`src/rtl/game_controller_if.sv`:
```
// Player/screen-side signal bundle for the two-player door game controller.
// The controller connects through the slave modport; the stimulus side
// (players, start button, screen drawer) connects through the master modport.
interface game_controller_if;
    logic       start;
    logic       p1_valid;
    logic [1:0] p1_choice;
    logic       p2_valid;
    logic [1:0] p2_choice;
    logic [1:0] correct_door;
    logic [1:0] p1_lives;
    logic [1:0] p2_lives;
    logic       time_up;
    logic       game_over;
    logic [1:0] winner;

    modport master (
        output start, p1_valid, p1_choice, p2_valid, p2_choice,
        input  correct_door, p1_lives, p2_lives, time_up, game_over, winner
    );

    modport slave (
        input  start, p1_valid, p1_choice, p2_valid, p2_choice,
        output correct_door, p1_lives, p2_lives, time_up, game_over, winner
    );
endinterface

```
`src/rtl/game_controller.sv`:
```
// Two-player "pick the door" game controller.
// Each round a door is drawn from a free-running LFSR, both players get a timed
// window to lock in one choice, the correct door is revealed for a fixed time,
// then wrong or missing answers cost a life. The game ends when a player runs
// out of lives; start replays from the game-over screen.
module game_controller #(
    parameter int ROUND_CYCLES  = 250000000,
    parameter int REVEAL_CYCLES = 75000000
) (
    input  logic        clk,
    input  logic        reset,
    game_controller_if.slave bus
);

    localparam int MAX_CYCLES = (ROUND_CYCLES > REVEAL_CYCLES) ? ROUND_CYCLES : REVEAL_CYCLES;
    // Keep at least one timer bit so single-cycle windows still elaborate.
    localparam int TIMER_W = ($clog2(MAX_CYCLES) < 1) ? 1 : $clog2(MAX_CYCLES);
    localparam logic [TIMER_W-1:0] ROUND_LOAD  = TIMER_W'(ROUND_CYCLES - 1);
    localparam logic [TIMER_W-1:0] REVEAL_LOAD = TIMER_W'(REVEAL_CYCLES - 1);

    typedef enum logic [2:0] {IDLE, PICK, CHOOSE, REVEAL, SCORE, OVER} state_t;

    state_t               state, state_next;
    logic [TIMER_W-1:0]   timer, timer_next;
    logic [7:0]           lfsr;
    logic [1:0]           correct_door;
    logic [1:0]           p1_lives, p2_lives;
    logic [1:0]           p1_sel, p2_sel;
    logic                 p1_latched, p2_latched;
    logic                 time_up, game_over;
    logic [1:0]           winner;

    logic                 p1_take, p2_take;
    logic                 p1_miss, p2_miss;
    logic [1:0]           p1_scored, p2_scored;

    // State register.
    always_ff @(posedge clk or posedge reset) begin
        if (reset) state <= IDLE;
        // NOTE: every clocked assignment is non-blocking so all registers
        // sample pre-edge values regardless of block ordering.
        else       state <= state_next;
    end

    // Next-state, timer and scoring decisions.
    always_comb begin
        // NOTE: every output of this block gets a default first, so no path
        // through the case statement can leave a value held (no latches).
        state_next = state;
        timer_next = timer;
        p1_take    = 1'b0;
        p2_take    = 1'b0;
        p1_miss    = !p1_latched || (p1_sel != correct_door);
        p2_miss    = !p2_latched || (p2_sel != correct_door);
        p1_scored  = (p1_miss && p1_lives != 2'd0) ? p1_lives - 2'd1 : p1_lives;
        p2_scored  = (p2_miss && p2_lives != 2'd0) ? p2_lives - 2'd1 : p2_lives;

        case (state)
            IDLE: if (bus.start) state_next = PICK;
            PICK: begin
                timer_next = ROUND_LOAD;
                state_next = CHOOSE;
            end
            CHOOSE: begin
                p1_take = bus.p1_valid && !p1_latched;
                p2_take = bus.p2_valid && !p2_latched;
                // A strobe arriving this cycle already counts towards "both chose".
                if (timer == '0 ||
                    ((p1_latched || bus.p1_valid) && (p2_latched || bus.p2_valid))) begin
                    timer_next = REVEAL_LOAD;
                    state_next = REVEAL;
                end else begin
                    timer_next = timer - TIMER_W'(1);
                end
            end
            REVEAL: begin
                if (timer == '0) state_next = SCORE;
                else             timer_next = timer - TIMER_W'(1);
            end
            SCORE: state_next = (p1_scored == 2'd0 || p2_scored == 2'd0) ? OVER : PICK;
            OVER:  if (bus.start) state_next = PICK;
            default: state_next = IDLE;
        endcase
    end

    // Datapath: LFSR, timer, door draw, choice latches, lives and result flags.
    always_ff @(posedge clk or posedge reset) begin
        if (reset) begin
            lfsr         <= 8'h01;
            timer        <= '0;
            correct_door <= 2'd0;
            p1_lives     <= 2'd3;
            p2_lives     <= 2'd3;
            p1_sel       <= 2'd0;
            p2_sel       <= 2'd0;
            p1_latched   <= 1'b0;
            p2_latched   <= 1'b0;
            time_up      <= 1'b0;
            game_over    <= 1'b0;
            winner       <= 2'd0;
        end else begin
            // Taps 8,6,5,4: maximal length, so the all-zero state is unreachable.
            lfsr    <= {lfsr[6:0], lfsr[7] ^ lfsr[5] ^ lfsr[4] ^ lfsr[3]};
            timer   <= timer_next;
            time_up <= (state_next == REVEAL);

            case (state)
                PICK: begin
                    correct_door <= lfsr[1:0];
                    p1_sel       <= 2'd0;
                    p2_sel       <= 2'd0;
                    p1_latched   <= 1'b0;
                    p2_latched   <= 1'b0;
                end
                CHOOSE: begin
                    if (p1_take) begin
                        p1_latched <= 1'b1;
                        p1_sel     <= bus.p1_choice;
                    end
                    if (p2_take) begin
                        p2_latched <= 1'b1;
                        p2_sel     <= bus.p2_choice;
                    end
                end
                SCORE: begin
                    p1_lives <= p1_scored;
                    p2_lives <= p2_scored;
                    if (state_next == OVER) begin
                        game_over <= 1'b1;
                        // Bit 1 set means P2 won (P1 out), bit 0 means P1 won.
                        winner    <= {p1_scored == 2'd0, p2_scored == 2'd0};
                    end
                end
                OVER: begin
                    if (bus.start) begin
                        p1_lives  <= 2'd3;
                        p2_lives  <= 2'd3;
                        game_over <= 1'b0;
                        winner    <= 2'd0;
                    end
                end
                default: ;
            endcase
        end
    end

    assign bus.correct_door = correct_door;
    assign bus.p1_lives     = p1_lives;
    assign bus.p2_lives     = p2_lives;
    assign bus.time_up      = time_up;
    assign bus.game_over    = game_over;
    assign bus.winner       = winner;

endmodule

```
`src/flat_wrapper.sv`:
```
// flat-port wrapper written by rule: the top's interface ports become plain ports
module game_controller_flat 
#(
    parameter int ROUND_CYCLES  = 250000000,
    parameter int REVEAL_CYCLES = 75000000
)
  (clk, reset, bus_start, bus_p1_valid, bus_p1_choice, bus_p2_valid, bus_p2_choice, bus_correct_door, bus_p1_lives, bus_p2_lives, bus_time_up, bus_game_over, bus_winner);
  game_controller_if bus_i ();
  input  logic clk;
  input  logic reset;
  input wire logic [$bits(bus_i.start)-1:0] bus_start;
  input wire logic [$bits(bus_i.p1_valid)-1:0] bus_p1_valid;
  input wire logic [$bits(bus_i.p1_choice)-1:0] bus_p1_choice;
  input wire logic [$bits(bus_i.p2_valid)-1:0] bus_p2_valid;
  input wire logic [$bits(bus_i.p2_choice)-1:0] bus_p2_choice;
  output wire logic [$bits(bus_i.correct_door)-1:0] bus_correct_door;
  output wire logic [$bits(bus_i.p1_lives)-1:0] bus_p1_lives;
  output wire logic [$bits(bus_i.p2_lives)-1:0] bus_p2_lives;
  output wire logic [$bits(bus_i.time_up)-1:0] bus_time_up;
  output wire logic [$bits(bus_i.game_over)-1:0] bus_game_over;
  output wire logic [$bits(bus_i.winner)-1:0] bus_winner;
  assign bus_i.start = bus_start;
  assign bus_i.p1_valid = bus_p1_valid;
  assign bus_i.p1_choice = bus_p1_choice;
  assign bus_i.p2_valid = bus_p2_valid;
  assign bus_i.p2_choice = bus_p2_choice;
  assign bus_correct_door = bus_i.correct_door;
  assign bus_p1_lives = bus_i.p1_lives;
  assign bus_p2_lives = bus_i.p2_lives;
  assign bus_time_up = bus_i.time_up;
  assign bus_game_over = bus_i.game_over;
  assign bus_winner = bus_i.winner;
  game_controller #(.ROUND_CYCLES(ROUND_CYCLES), .REVEAL_CYCLES(REVEAL_CYCLES)) u_core (.clk(clk), .reset(reset), .bus(bus_i));
endmodule
```
`config.mk`:
```
export PLATFORM = asap7
export DESIGN_NAME = game_controller_flat
export DESIGN_NICKNAME = d
export VERILOG_FILES = /design/src/rtl/game_controller_if.sv /design/src/rtl/game_controller.sv /design/src/flat_wrapper.sv
export SDC_FILE = /design/constraint.sdc
export NUM_CORES = 1
export LEC_CHECK = 0
export BUFFER_PORTS_ARGS = -buffer_cell BUFx3_ASAP7_75t_R
export CORE_MARGIN = 0.75
export CORE_UTILIZATION = 48
export CORNER = WC
export CTS_BUF_LIST = BUFx2_ASAP7_75t_R BUFx4_ASAP7_75t_R BUFx8_ASAP7_75t_R
export DETAILED_ROUTE_END_ITERATION = 7
export MAX_ROUTING_LAYER = M5
export PLACE_DENSITY = 0.67
export RECOVER_POWER = 25
export SLEW_MARGIN = 20
export SYNTH_ARGS = -nofsm -noshare
export SYNTH_HDL_FRONTEND = slang
export SYNTH_SLANG_ARGS = --single-unit
```
`constraint.sdc`:
```
# times in ps, capacitances in fF
create_clock -name clk -period 1120 [get_ports clk]
set_input_delay 168 -clock clk [delete_from_list [all_inputs] [get_ports clk]]
set_output_delay 168 -clock clk [all_outputs]
set_load 10 [all_outputs]
```
==> results.py, run 1 <==
metrics = {
    "run_status": {
        "outcome": "finished, violations left",
        "violations": "max-slew violations",
    },
    "timing": {
        "final_hold_viol_count": 0,
        "rsz0062_at_grt": "no",
        "fin_worst_skew_ps": 13.0,
        "fin_crit_sh_pct": 59.8,
        "slew_violations": 28,
        "period_needed_ps": 669,
        "relSlewSlack_pct": -11.6,
        "finalSetupViolCount": 0,
        "worst_pin_slew_ps": 357,
        "timing.fmax_mhz": 1490,
        "tns_ps": 0,
    },
    "yosys": {
        "seq_area_frac_synth_pct": 45.8,
        "ys_warn_count": 1,
        "synth_most_common_cell": "DFFASRHQNx1",
        "synth_comb_area_leader": "compound AO/OA/AOI/OAI gates",
        "yosysTopAreaCell": "DFFASRHQNx1",
        "synth_ff_type": "DFFASRHQNx1",
        "async_flop_share_pct": 100,
        "synth-seq-cells": 55,
        "synthXorXnorAreaFrac_pct": 2.46,
        "synth_simple_gate_area_share_pct": 17.9,
        "syn_area_per_cell_um2": 0.144,
        "netlist_instances": 317,
        "yosysUniqueCellTypes": 38,
        "yosys-top-cells-count": "DFFASRHQNx1 (55), INVx1 (51), AO21x1 (26)",
        "synth_area_leaders": "DFFASRHQNx1 (46%), AO21x1 (5.0%), INVx1 (4.9%), OA21x2 (4.5%), AND4x1 (2.9%)",
        "synth_fa_ha_area_share_pct": 0,
        "synth_top_area_share_pct": 45.8,
        "synth_compound_area_share_pct": 23.2,
        "synth_area_um2": 45.6,
    },
    "clock_tree": {
        "cts_resized": 0,
        "clk_pin_slew_ps": 83,
        "h-tree-depth": 2,
        "clk_path_buf_depth": 2,
        "cts_made_buffers": 5,
        "postCtsSetupRepairBufs": 0,
        "clock_latency_ps": 92,
        "clockRootBuffer": "BUFx2",
        "cts_sinks": 55,
        "cts_tree": "built",
        "ctsHoldBuffers": 0,
    },
    "worst_setup_path": {
        "worst-r2r-setup-slack_ps": 451,
        "critical_path.max_fanout": 26,
        "cp-end-kind": "flip-flop",
        "r2r_cells": 8,
        "start_kind": "flip-flop",
        "critPathKind": "reg2reg",
        "crit_arrival_ps": 730,
        "rr_endpoint": "u_core.timer[16]",
        "required_ps": 1181,
        "r2r_start": "u_core.timer[2]",
    },
    "power": {
        "vdd_drop_max_uv": 705,
        "leakage_nw": 531,
        "power.total_mw": 0.100,
        "powerDensity_nw_per_um2": 2000,
    },
    "hold_path": {
        "min_to": "u_core.lfsr[7]",
        "worstHoldStart": "u_core.lfsr[6]",
        "whs_path_depth": 1,
        "hold_path.class": "reg2reg",
    },
    "cells_and_area": {
        "antenna_cells": 0,
        "nFillCells": 494,
        "nNetsFinal": 382,
        "drive_gt1_share_pct": 23.8,
        "area_delta_synth_final_pct": 9.99,
        "utilization_pct": 54.6,
    },
    "floorplanning": {
        "die_h_um": 11.2,
        "row_count": 35,
        "dieWidth_um": 11.2,
        "ios": 19,
        "start_util_pct": 49.6,
        "fp.dieArea_um2": 126,
        "core_um2": 91.9,
    },
    "global_route": {
        "grt_pass1_vias": 2784,
        "grt.overflow.total": 0,
        "grt_max_degree": 30,
        "grt_use_total_pct": 10.0,
        "grt_first_pass_wirelength_mm": 1.27,
    },
    "routing": {
        "drc_errors": 0,
        "vias_per_cell": 6.72,
        "drt_first_pass_iters": 3,
        "wire_per_inst_um": 1.67,
        "drtIter0Drc": 60,
        "wl_um": 743,
        "drtAntennaViolNets": 0,
        "routed-via-count": 2984,
    },
    "job": {
        "maxCapViolCount": 0,
    },
    "place": {
        "hpwl_um": 522,
        "portBuffers": 18,
        "place_congestion": 0.563,
    },
}
flip-flops by register name, summed over array words and instances (netlist names):
name	cells
u_core.state	3
u_core.bus.p1_lives	2
u_core.bus.correct_door	2
u_core.lfsr	8
u_core.bus.time_up	1
u_core.p1_latched	1
u_core.p1_sel	2
u_core.bus.game_over	1
u_core.p2_sel	2
u_core.p2_latched	1
u_core.timer	28
u_core.bus.p2_lives	2
u_core.bus.winner	2
worst max-delay path by stage:
stage	start	to	cells after the start
after CTS	u_core.timer[2]	u_core.timer[16]	8
after global placement	u_core.timer[2]	u_core.timer[16]	8
after global routing	u_core.timer[2]	u_core.timer[16]	8
after detailed placement	u_core.timer[2]	u_core.timer[16]	8
final	u_core.timer[2]	u_core.timer[16]	8
after floorplan	u_core.timer[2]	u_core.timer[21]	11
through the flow:
stage / hold WS (ps) / worst slack, ps / std cells / instance area, µm²
3_5_place_dp: 69.7 / 465 / 436 / 49.3
2_1_floorplan: 67.2 / 572 / 371 / 47.9
3_3_place_gp: 68.5 / 474 / 436 / 49.3
4_1_cts: 67.1 / 452 / 444 / 50.2
5_1_grt: 70.1 / 432 / 444 / 50.1
6_report: 66.1 / 451 / 444 / 50.1
power breakdown:
part | switching (mW) | internal, mW
Clock | 0.0152 | 0.00504
Sequential | 0.00797 | 0.0432
Combinational | 0.0128 | 0.0154
kinds of logic (layout without fill, tap and decap cells):
logic type,after synthesis,count (layout)
buffers and inverters,78,81
other,1,55
AND/OR/NAND/NOR,83,83
flip-flops,55,55
XOR/XNOR,7,7
AO/OA/AOI/OAI,93,93
placed cells by master (no fill, tap or decap), types with 2 or more instances in the layout:
cell / synthesis / routed
OA22x2: 2 / 2
OR2x2: 2 / 2
BUFx3: 4 / 17
AO21x1: 26 / 26
AOI22x1: 6 / 6
AND4x1: 13 / 13
AND3x1: 15 / 15
AND5x1: 2 / 2
OA31x2: 3 / 3
OA21x2: 20 / 20
OR3x1: 15 / 15
OA211x2: 10 / 10
AND4x2: 2 / 2
NAND2x1: 10 / 10
AO32x1: 4 / 4
AOI21x1: 5 / 5
NOR2x1: 2 / 2
OAI22x1: 3 / 3
XOR2x2: 5 / 5
NAND3x1: 2 / 2
OAI21x1: 10 / 10
DFFASRHQNx1: 55 / 55
INVx1: 51 / 51
TIEHIx1: 1 / 55
OR4x1: 6 / 6
XNOR2x2: 2 / 2
BUFx2: 18 / 9
OR5x1: 3 / 3
AND2x2: 9 / 9
critical path, stage by stage, from the launching register on:
cell	delay, ps
DFFASRHQNx1	139
AND5x2	75
AND3x1	83
AND4x2	86
AO21x1	34
BUFx2	82
INVx6	55
OA31x2	63
OAI22x1	19
layer usage:
layer  track usage (%)  share of wire (%)  wire, µm  up-vias
M6                   -                  0         0        0
M3                14.9                 49       363      133
M4                1.71                7.0        52       17
M7                   -                  0         0        -
M1                   -                  -         -     1149
M5                1.81                1.9        14        0
M2                19.4                 42       312     1685
area by class of cell:
class / count / area [µm²] / area share (%)
Clock buffer: 5 / 0.365 / 0.727
Multi-Input combinational cell: 183 / 19.8 / 39.6
Tie cell: 55 / 2.41 / 4.80
Inverter: 52 / 2.35 / 4.68
Clock inverter: 3 / 0.481 / 0.960
Tap cell: 70 / 2.04 / 4.07
Sequential cell: 55 / 20.8 / 41.6
Timing Repair Buffer: 21 / 1.78 / 3.55
Note: power is estimated with default switching activity, not from simulation.
==> inputs of run 2 (changes only) <==
--- a/config.mk
+++ b/config.mk
@@ -12,7 +12,7 @@
 export CTS_BUF_LIST = BUFx2_ASAP7_75t_R BUFx4_ASAP7_75t_R BUFx8_ASAP7_75t_R
 export DETAILED_ROUTE_END_ITERATION = 7
 export MAX_ROUTING_LAYER = M5
-export PLACE_DENSITY = 0.67
+export PLACE_DENSITY = 0.7
 export RECOVER_POWER = 25
 export SLEW_MARGIN = 20
 export SYNTH_ARGS = -nofsm -noshare
==> constraint.sdc (replaced) <==
# times in ps, capacitances in fF
create_clock -name clk -period 557 [get_ports clk]
set_input_delay 83.55 -clock clk [delete_from_list [all_inputs] [get_ports clk]]
set_output_delay 83.55 -clock clk [all_outputs]
set_load 10 [all_outputs]
==> results.py, run 2 (synthesized netlist as in run 1, its figures left out) <==
metrics = {
    "cells_and_area": {
        "area_delta_synth_final_pct": 14.0,
        "utilization_pct": 56.5,
        "final_cell_mix": "DFFASRHQNx1 (55), TIEHIx1 (55), INVx1 (51)",
        "antenna_cells": 0,
        "nNetsFinal": 402,
        "multi_input_area_um2": 19.9,
        "regMostFlops": "u_core.timer",
        "top_regs": "u_core.timer (28), u_core.lfsr (8), u_core.state (3)",
        "instances_no_fill": 464,
        "nFillCells": 470,
        "final-seq-area_um2": 20.8,
        "largest_reg_flops": 28,
        "drive_gt1_share_pct": 27.9,
    },
    "global_route": {
        "grt_pass1_vias": 2803,
        "grt_max_degree": 39,
        "grt.overflow.total": 0,
        "grt_first_pass_wirelength_mm": 1.29,
        "grt_use_total_pct": 10.2,
    },
    "routing": {
        "route.m3.wl_um": 375,
        "wl_um": 764,
        "vias_per_cell": 6.66,
        "wire_per_inst_um": 1.65,
        "drtIter0Drc": 71,
        "drtAntennaViolNets": 0,
        "drc_errors": 0,
        "wl_m2_um": 311,
        "drt_first_pass_iters": 4,
        "dr_wl_m4_um": 54,
        "routed-via-count": 3089,
    },
    "worst_setup_path": {
        "cp-end-kind": "flip-flop",
        "r2r_start": "u_core.timer[18]",
        "critPathKind": "reg2reg",
        "critical_path.max_fanout": 14,
        "crit_arrival_ps": 594,
        "start_kind": "flip-flop",
        "required_ps": 624,
        "startpoint": "u_core.timer[18]",
    },
    "place": {
        "hpwl_um": 545,
        "place_congestion": 0.599,
        "portBuffers": 18,
        "placed_cells_incl_taps": 452,
    },
    "hold_path": {
        "worstHoldStart": "bus_start",
        "hold_path.class": "in2reg",
    },
    "job": {
        "maxCapViolCount": 0,
    },
    "power": {
        "comb_power_share_pct": 33.6,
        "leakage_nw": 566,
        "power.total_mw": 0.209,
        "sequentialPowerShare_pct": 45.9,
        "p_sw_mw": 0.0754,
        "vdd_drop_max_uv": 1300,
        "power.internal_mw": 0.133,
        "switching_share_pct": 36.1,
        "powerDensity_nw_per_um2": 4020,
        "clkPwrFrac_pct": 20.6,
    },
    "clock_tree": {
        "cts_made_buffers": 5,
        "postCtsSetupRepairBufs": 0,
        "clk_pin_slew_ps": 88,
        "clockRootBuffer": "BUFx2",
        "cts_tree": "built",
        "clock_latency_ps": 94,
        "clk_path_buf_depth": 2,
        "cts_sinks": 55,
        "h-tree-depth": 2,
    },
    "floorplanning": {
        "dieWidth_um": 11.2,
        "die_h_um": 11.2,
        "start_util_pct": 49.6,
        "core_um2": 91.9,
        "row_count": 35,
        "fp.dieArea_um2": 126,
        "ios": 19,
    },
    "timing": {
        "relSlewSlack_pct": -65.6,
        "rsz0062_at_grt": "no",
        "tns_ps": 0,
        "period_needed_ps": 527,
        "slew_violations": 39,
        "finalSetupViolCount": 0,
        "timing.fmax_mhz": 1900,
        "worst_pin_slew_ps": 530,
        "fin_worst_skew_ps": 12.6,
        "final_hold_viol_count": 0,
        "hold_slack_ps": 14.7,
        "fin_crit_sh_pct": 94.6,
    },
    "run_status": {
        "outcome": "finished, violations left",
        "violations": "max-slew violations",
    },
}
## run 2: changes by cell type in the layout (fill, tap and decap cells not counted)
| cell | before | now |
|---|---|---|
| CKINVDCx5p33 | 1 | 2 |
| BUFx6f | 0 | 1 |
| BUFx3 | 17 | 18 |
| AO21x2 | 1 | 2 |
| INVx3 | 1 | 0 |
| AO21x1 | 26 | 25 |
| BUFx2 | 9 | 27 |
## run 2: area by class of cell
type	instances	area share (%)
sequential	55	40.2
clock inverter	3	1.40
multi-input combinational	183	38.2
tie	55	4.63
tap	70	3.93
timing repair buffer	41	6.40
clock buffer	5	0.702
inverter	52	4.52
## run 2: what timing repair did
item | CTS | global route
resized for setup | 0 | 1
endpoints found under the hold margin | 3 | 1
hold buffers | 3 | 1
endpoints found under the setup margin | 0 | 3
## run 2: stage by stage
| stage | cell area, µm² | setup WS, ps |
|---|---|---|
| after floorplan | 47.9 | 8.81 |
| after global placement | 50.6 | 31.6 |
| after detailed placement | 50.6 | 26.3 |
| after CTS | 51.9 | 10.9 |
| after global routing | 51.9 | 24.1 |
| final | 51.9 | 30.3 |
## run 2: critical path, cell delays in order (launching register included)
cell and delay, ps:
DFFASRHQNx1 110, AND5x1 71, AND4x2 65, AND4x2 68, AO21x2 59, BUFx6f 47, OR5x1 38, OA211x2 38
## run 2: power by group through the flow
stage / combinational, mW / clock [mW] / sequential, mW
after detailed placement: 0.0693 / 0 / 0.0978
after global routing: 0.0738 / 0.0462 / 0.0966
after CTS: 0.0698 / 0.0434 / 0.0957
after global placement: 0.0684 / 0 / 0.0977
after floorplan: 0.0566 / 0 / 0.102
final: 0.0701 / 0.0430 / 0.0957
## run 2: layer usage
metal | vias to the layer above | part of all wire, % | track usage (%)
M1 | 1189 | - | -
M2 | 1734 | 41 | 19.4
M3 | 142 | 49 | 15.0
M4 | 24 | 7.1 | 1.62
M5 | 0 | 3.0 | 2.38
M6 | 0 | 0 | -
M7 | - | 0 | -
## run 2: final timing paths
| kind | end | depth (start not counted) | slack (ps) |
|---|---|---|---|
| setup / recovery | u_core.timer[1] | 7 | 30 |
| hold / removal | u_core.state[2] | 4 | 15 |
| setup reg to reg | u_core.timer[1] | 7 | 30 |
| hold reg to reg | u_core.lfsr[7] | 1 | 65 |
| max in group asynchronous | u_core.timer[0] | 3 | 195 |
| min in group asynchronous | u_core.lfsr[5] | 2 | 114 |
==> inputs of run 3 (changes only) <==
--- a/config.mk
+++ b/config.mk
@@ -9,8 +9,9 @@
 export CORE_MARGIN = 0.75
 export CORE_UTILIZATION = 48
 export CORNER = WC
-export CTS_BUF_LIST = BUFx2_ASAP7_75t_R BUFx4_ASAP7_75t_R BUFx8_ASAP7_75t_R
+export CTS_BUF_LIST = BUFx16f_ASAP7_75t_R
 export DETAILED_ROUTE_END_ITERATION = 7
+export HOLD_SLACK_MARGIN = 2.0
 export MAX_ROUTING_LAYER = M5
 export PLACE_DENSITY = 0.7
 export RECOVER_POWER = 25
==> results.py, run 3 (synthesized netlist as in run 1, its figures left out) <==
metrics = {
    "run_status": {
        "outcome": "finished, violations left",
        "violations": "max-slew violations",
    },
    "power": {
        "power.internal_mw": 0.174,
        "comb_power_share_pct": 27.4,
        "p_sw_mw": 0.0800,
        "power.total_mw": 0.255,
        "switching_share_pct": 31.4,
        "leakage_nw": 592,
        "powerDensity_nw_per_um2": 4820,
        "sequentialPowerShare_pct": 38.0,
        "clkPwrFrac_pct": 34.6,
        "vdd_drop_max_uv": 2350,
    },
    "place": {
        "pre_cts_ws_ps": 26.3,
        "dpl_cell_area_um2": 50.6,
        "placed_cells_incl_taps": 452,
        "portBuffers": 18,
        "hpwl_um": 545,
        "place_congestion": 0.599,
    },
    "global_route": {
        "grt_use_total_pct": 10.1,
        "grt_max_degree": 39,
        "grt_first_pass_wirelength_mm": 1.29,
        "grt_pass1_vias": 2794,
        "grt.overflow.total": 0,
    },
    "worst_setup_path": {
        "crit_top_cell": "AND4x1",
        "start_kind": "flip-flop",
        "crit_arrival_ps": 564,
        "r2r_start": "u_core.timer[8]",
        "critPathKind": "reg2reg",
        "startpoint": "u_core.timer[8]",
        "slowest_stage": "DFFASRHQNx1",
        "required_ps": 583,
        "cp_cell_sequence": "AND4x1, AND4x1, AND4x2, AO21x1, BUFx6f, OR5x1, OA211x2",
        "critical_path.max_fanout": 14,
        "cp-end-kind": "flip-flop",
        "critPathMaxStageDelay_ps": 99,
    },
    "floorplanning": {
        "ios": 19,
        "dieWidth_um": 11.2,
        "row_count": 35,
        "die_h_um": 11.2,
        "start_util_pct": 49.6,
        "core_um2": 91.9,
        "fp.dieArea_um2": 126,
    },
    "cells_and_area": {
        "nFillCells": 465,
        "nNetsFinal": 398,
        "largest_reg_flops": 28,
        "regMostFlops": "u_core.timer",
        "instances_no_fill": 460,
        "antenna_cells": 0,
        "area_delta_synth_final_pct": 16.0,
        "stdcell_area_um2": 52.9,
        "utilization_pct": 57.5,
        "final_cell_mix": "DFFASRHQNx1 (55), TIEHIx1 (55), INVx1 (51)",
        "drive_gt1_share_pct": 26.9,
        "top_regs": "u_core.timer (28), u_core.lfsr (8), u_core.state (3)",
    },
    "clock_tree": {
        "cts_made_buffers": 5,
        "clockRootBuffer": "BUFx16f",
        "cts_tree": "built",
        "postCtsSetupRepairBufs": 0,
        "ctsHoldBuffers": 0,
        "cts_sinks": 55,
        "cts_resized": 0,
        "h-tree-depth": 2,
        "clk_pin_slew_ps": 19,
        "clock_latency_ps": 58,
        "clk_path_buf_depth": 2,
    },
    "routing": {
        "wl_m2_um": 308,
        "wl_um": 759,
        "drt_first_pass_iters": 4,
        "drc_errors": 0,
        "route.m3.wl_um": 379,
        "vias_per_cell": 6.66,
        "dr_wl_m4_um": 52,
        "routed-via-count": 3065,
        "drtIter0Drc": 71,
        "drtAntennaViolNets": 0,
        "wire_per_inst_um": 1.65,
    },
    "hold_path": {
        "hold_path.class": "in2reg",
        "worstHoldStart": "bus_p1_choice[0]",
    },
    "timing": {
        "fin_worst_skew_ps": 4.08,
        "worst_slack_ps": 18.8,
        "relSlewSlack_pct": -64.0,
        "period_needed_ps": 538,
        "hold_slack_ps": 55.0,
        "slew_violations": 39,
        "tns_ps": 0,
        "worst_pin_slew_ps": 525,
        "finalSetupViolCount": 0,
        "final_hold_viol_count": 0,
        "timing.fmax_mhz": 1860,
        "rsz0062_at_grt": "no",
        "fin_crit_sh_pct": 96.6,
    },
    "job": {
        "maxCapViolCount": 0,
    },
}
==> run 3: worst max-delay path, delay by kind of cell, from the launching register on <==
family          cells  cell delay [ps]
simple gates        4              234
compound gates      2              113
flops               1               99
buf+inv             1               57
==> run 3: metal layers <==
metal | vias up | track usage, % | share of wire [%]
M5 | 0 | 2.05 | 2.4
M7 | - | - | 0
M6 | 0 | - | 0
M3 | 144 | 15.3 | 50
M1 | 1181 | - | -
M2 | 1720 | 19.2 | 41
M4 | 20 | 1.52 | 6.9
==> run 3: final cells by class <==
type	count	area (µm²)	area share (%)
Clock buffer	5	1.60	3.03
Clock inverter	3	0.729	1.38
Inverter	52	2.35	4.44
Multi-Input combinational cell	183	19.8	37.5
Sequential cell	55	20.8	39.4
Tap cell	70	2.04	3.86
Tie cell	55	2.41	4.55
Timing Repair Buffer	37	3.03	5.74
==> run 3: power by group through the flow <==
stage,clock (mW),sequential [mW],combinational [mW]
detailed placement,0,0.0978,0.0693
CTS,0.0889,0.0966,0.0695
global placement,0,0.0977,0.0684
floorplan,0,0.102,0.0566
global route,0.0918,0.0974,0.0734
finish,0.0882,0.0967,0.0698
==> run 3: path summary, 6_finish.rpt <==
kind / end / slack [ps] / depth (start not counted)
max in group asynchronous: u_core.timer[4] / 159 / 3
min: u_core.p1_sel[0] / 55 / 2
min in group asynchronous: u_core.lfsr[5] / 163 / 2
max: u_core.timer[5] / 19 / 7
max reg2reg: u_core.timer[5] / 19 / 7
min reg2reg: u_core.lfsr[7] / 68 / 1
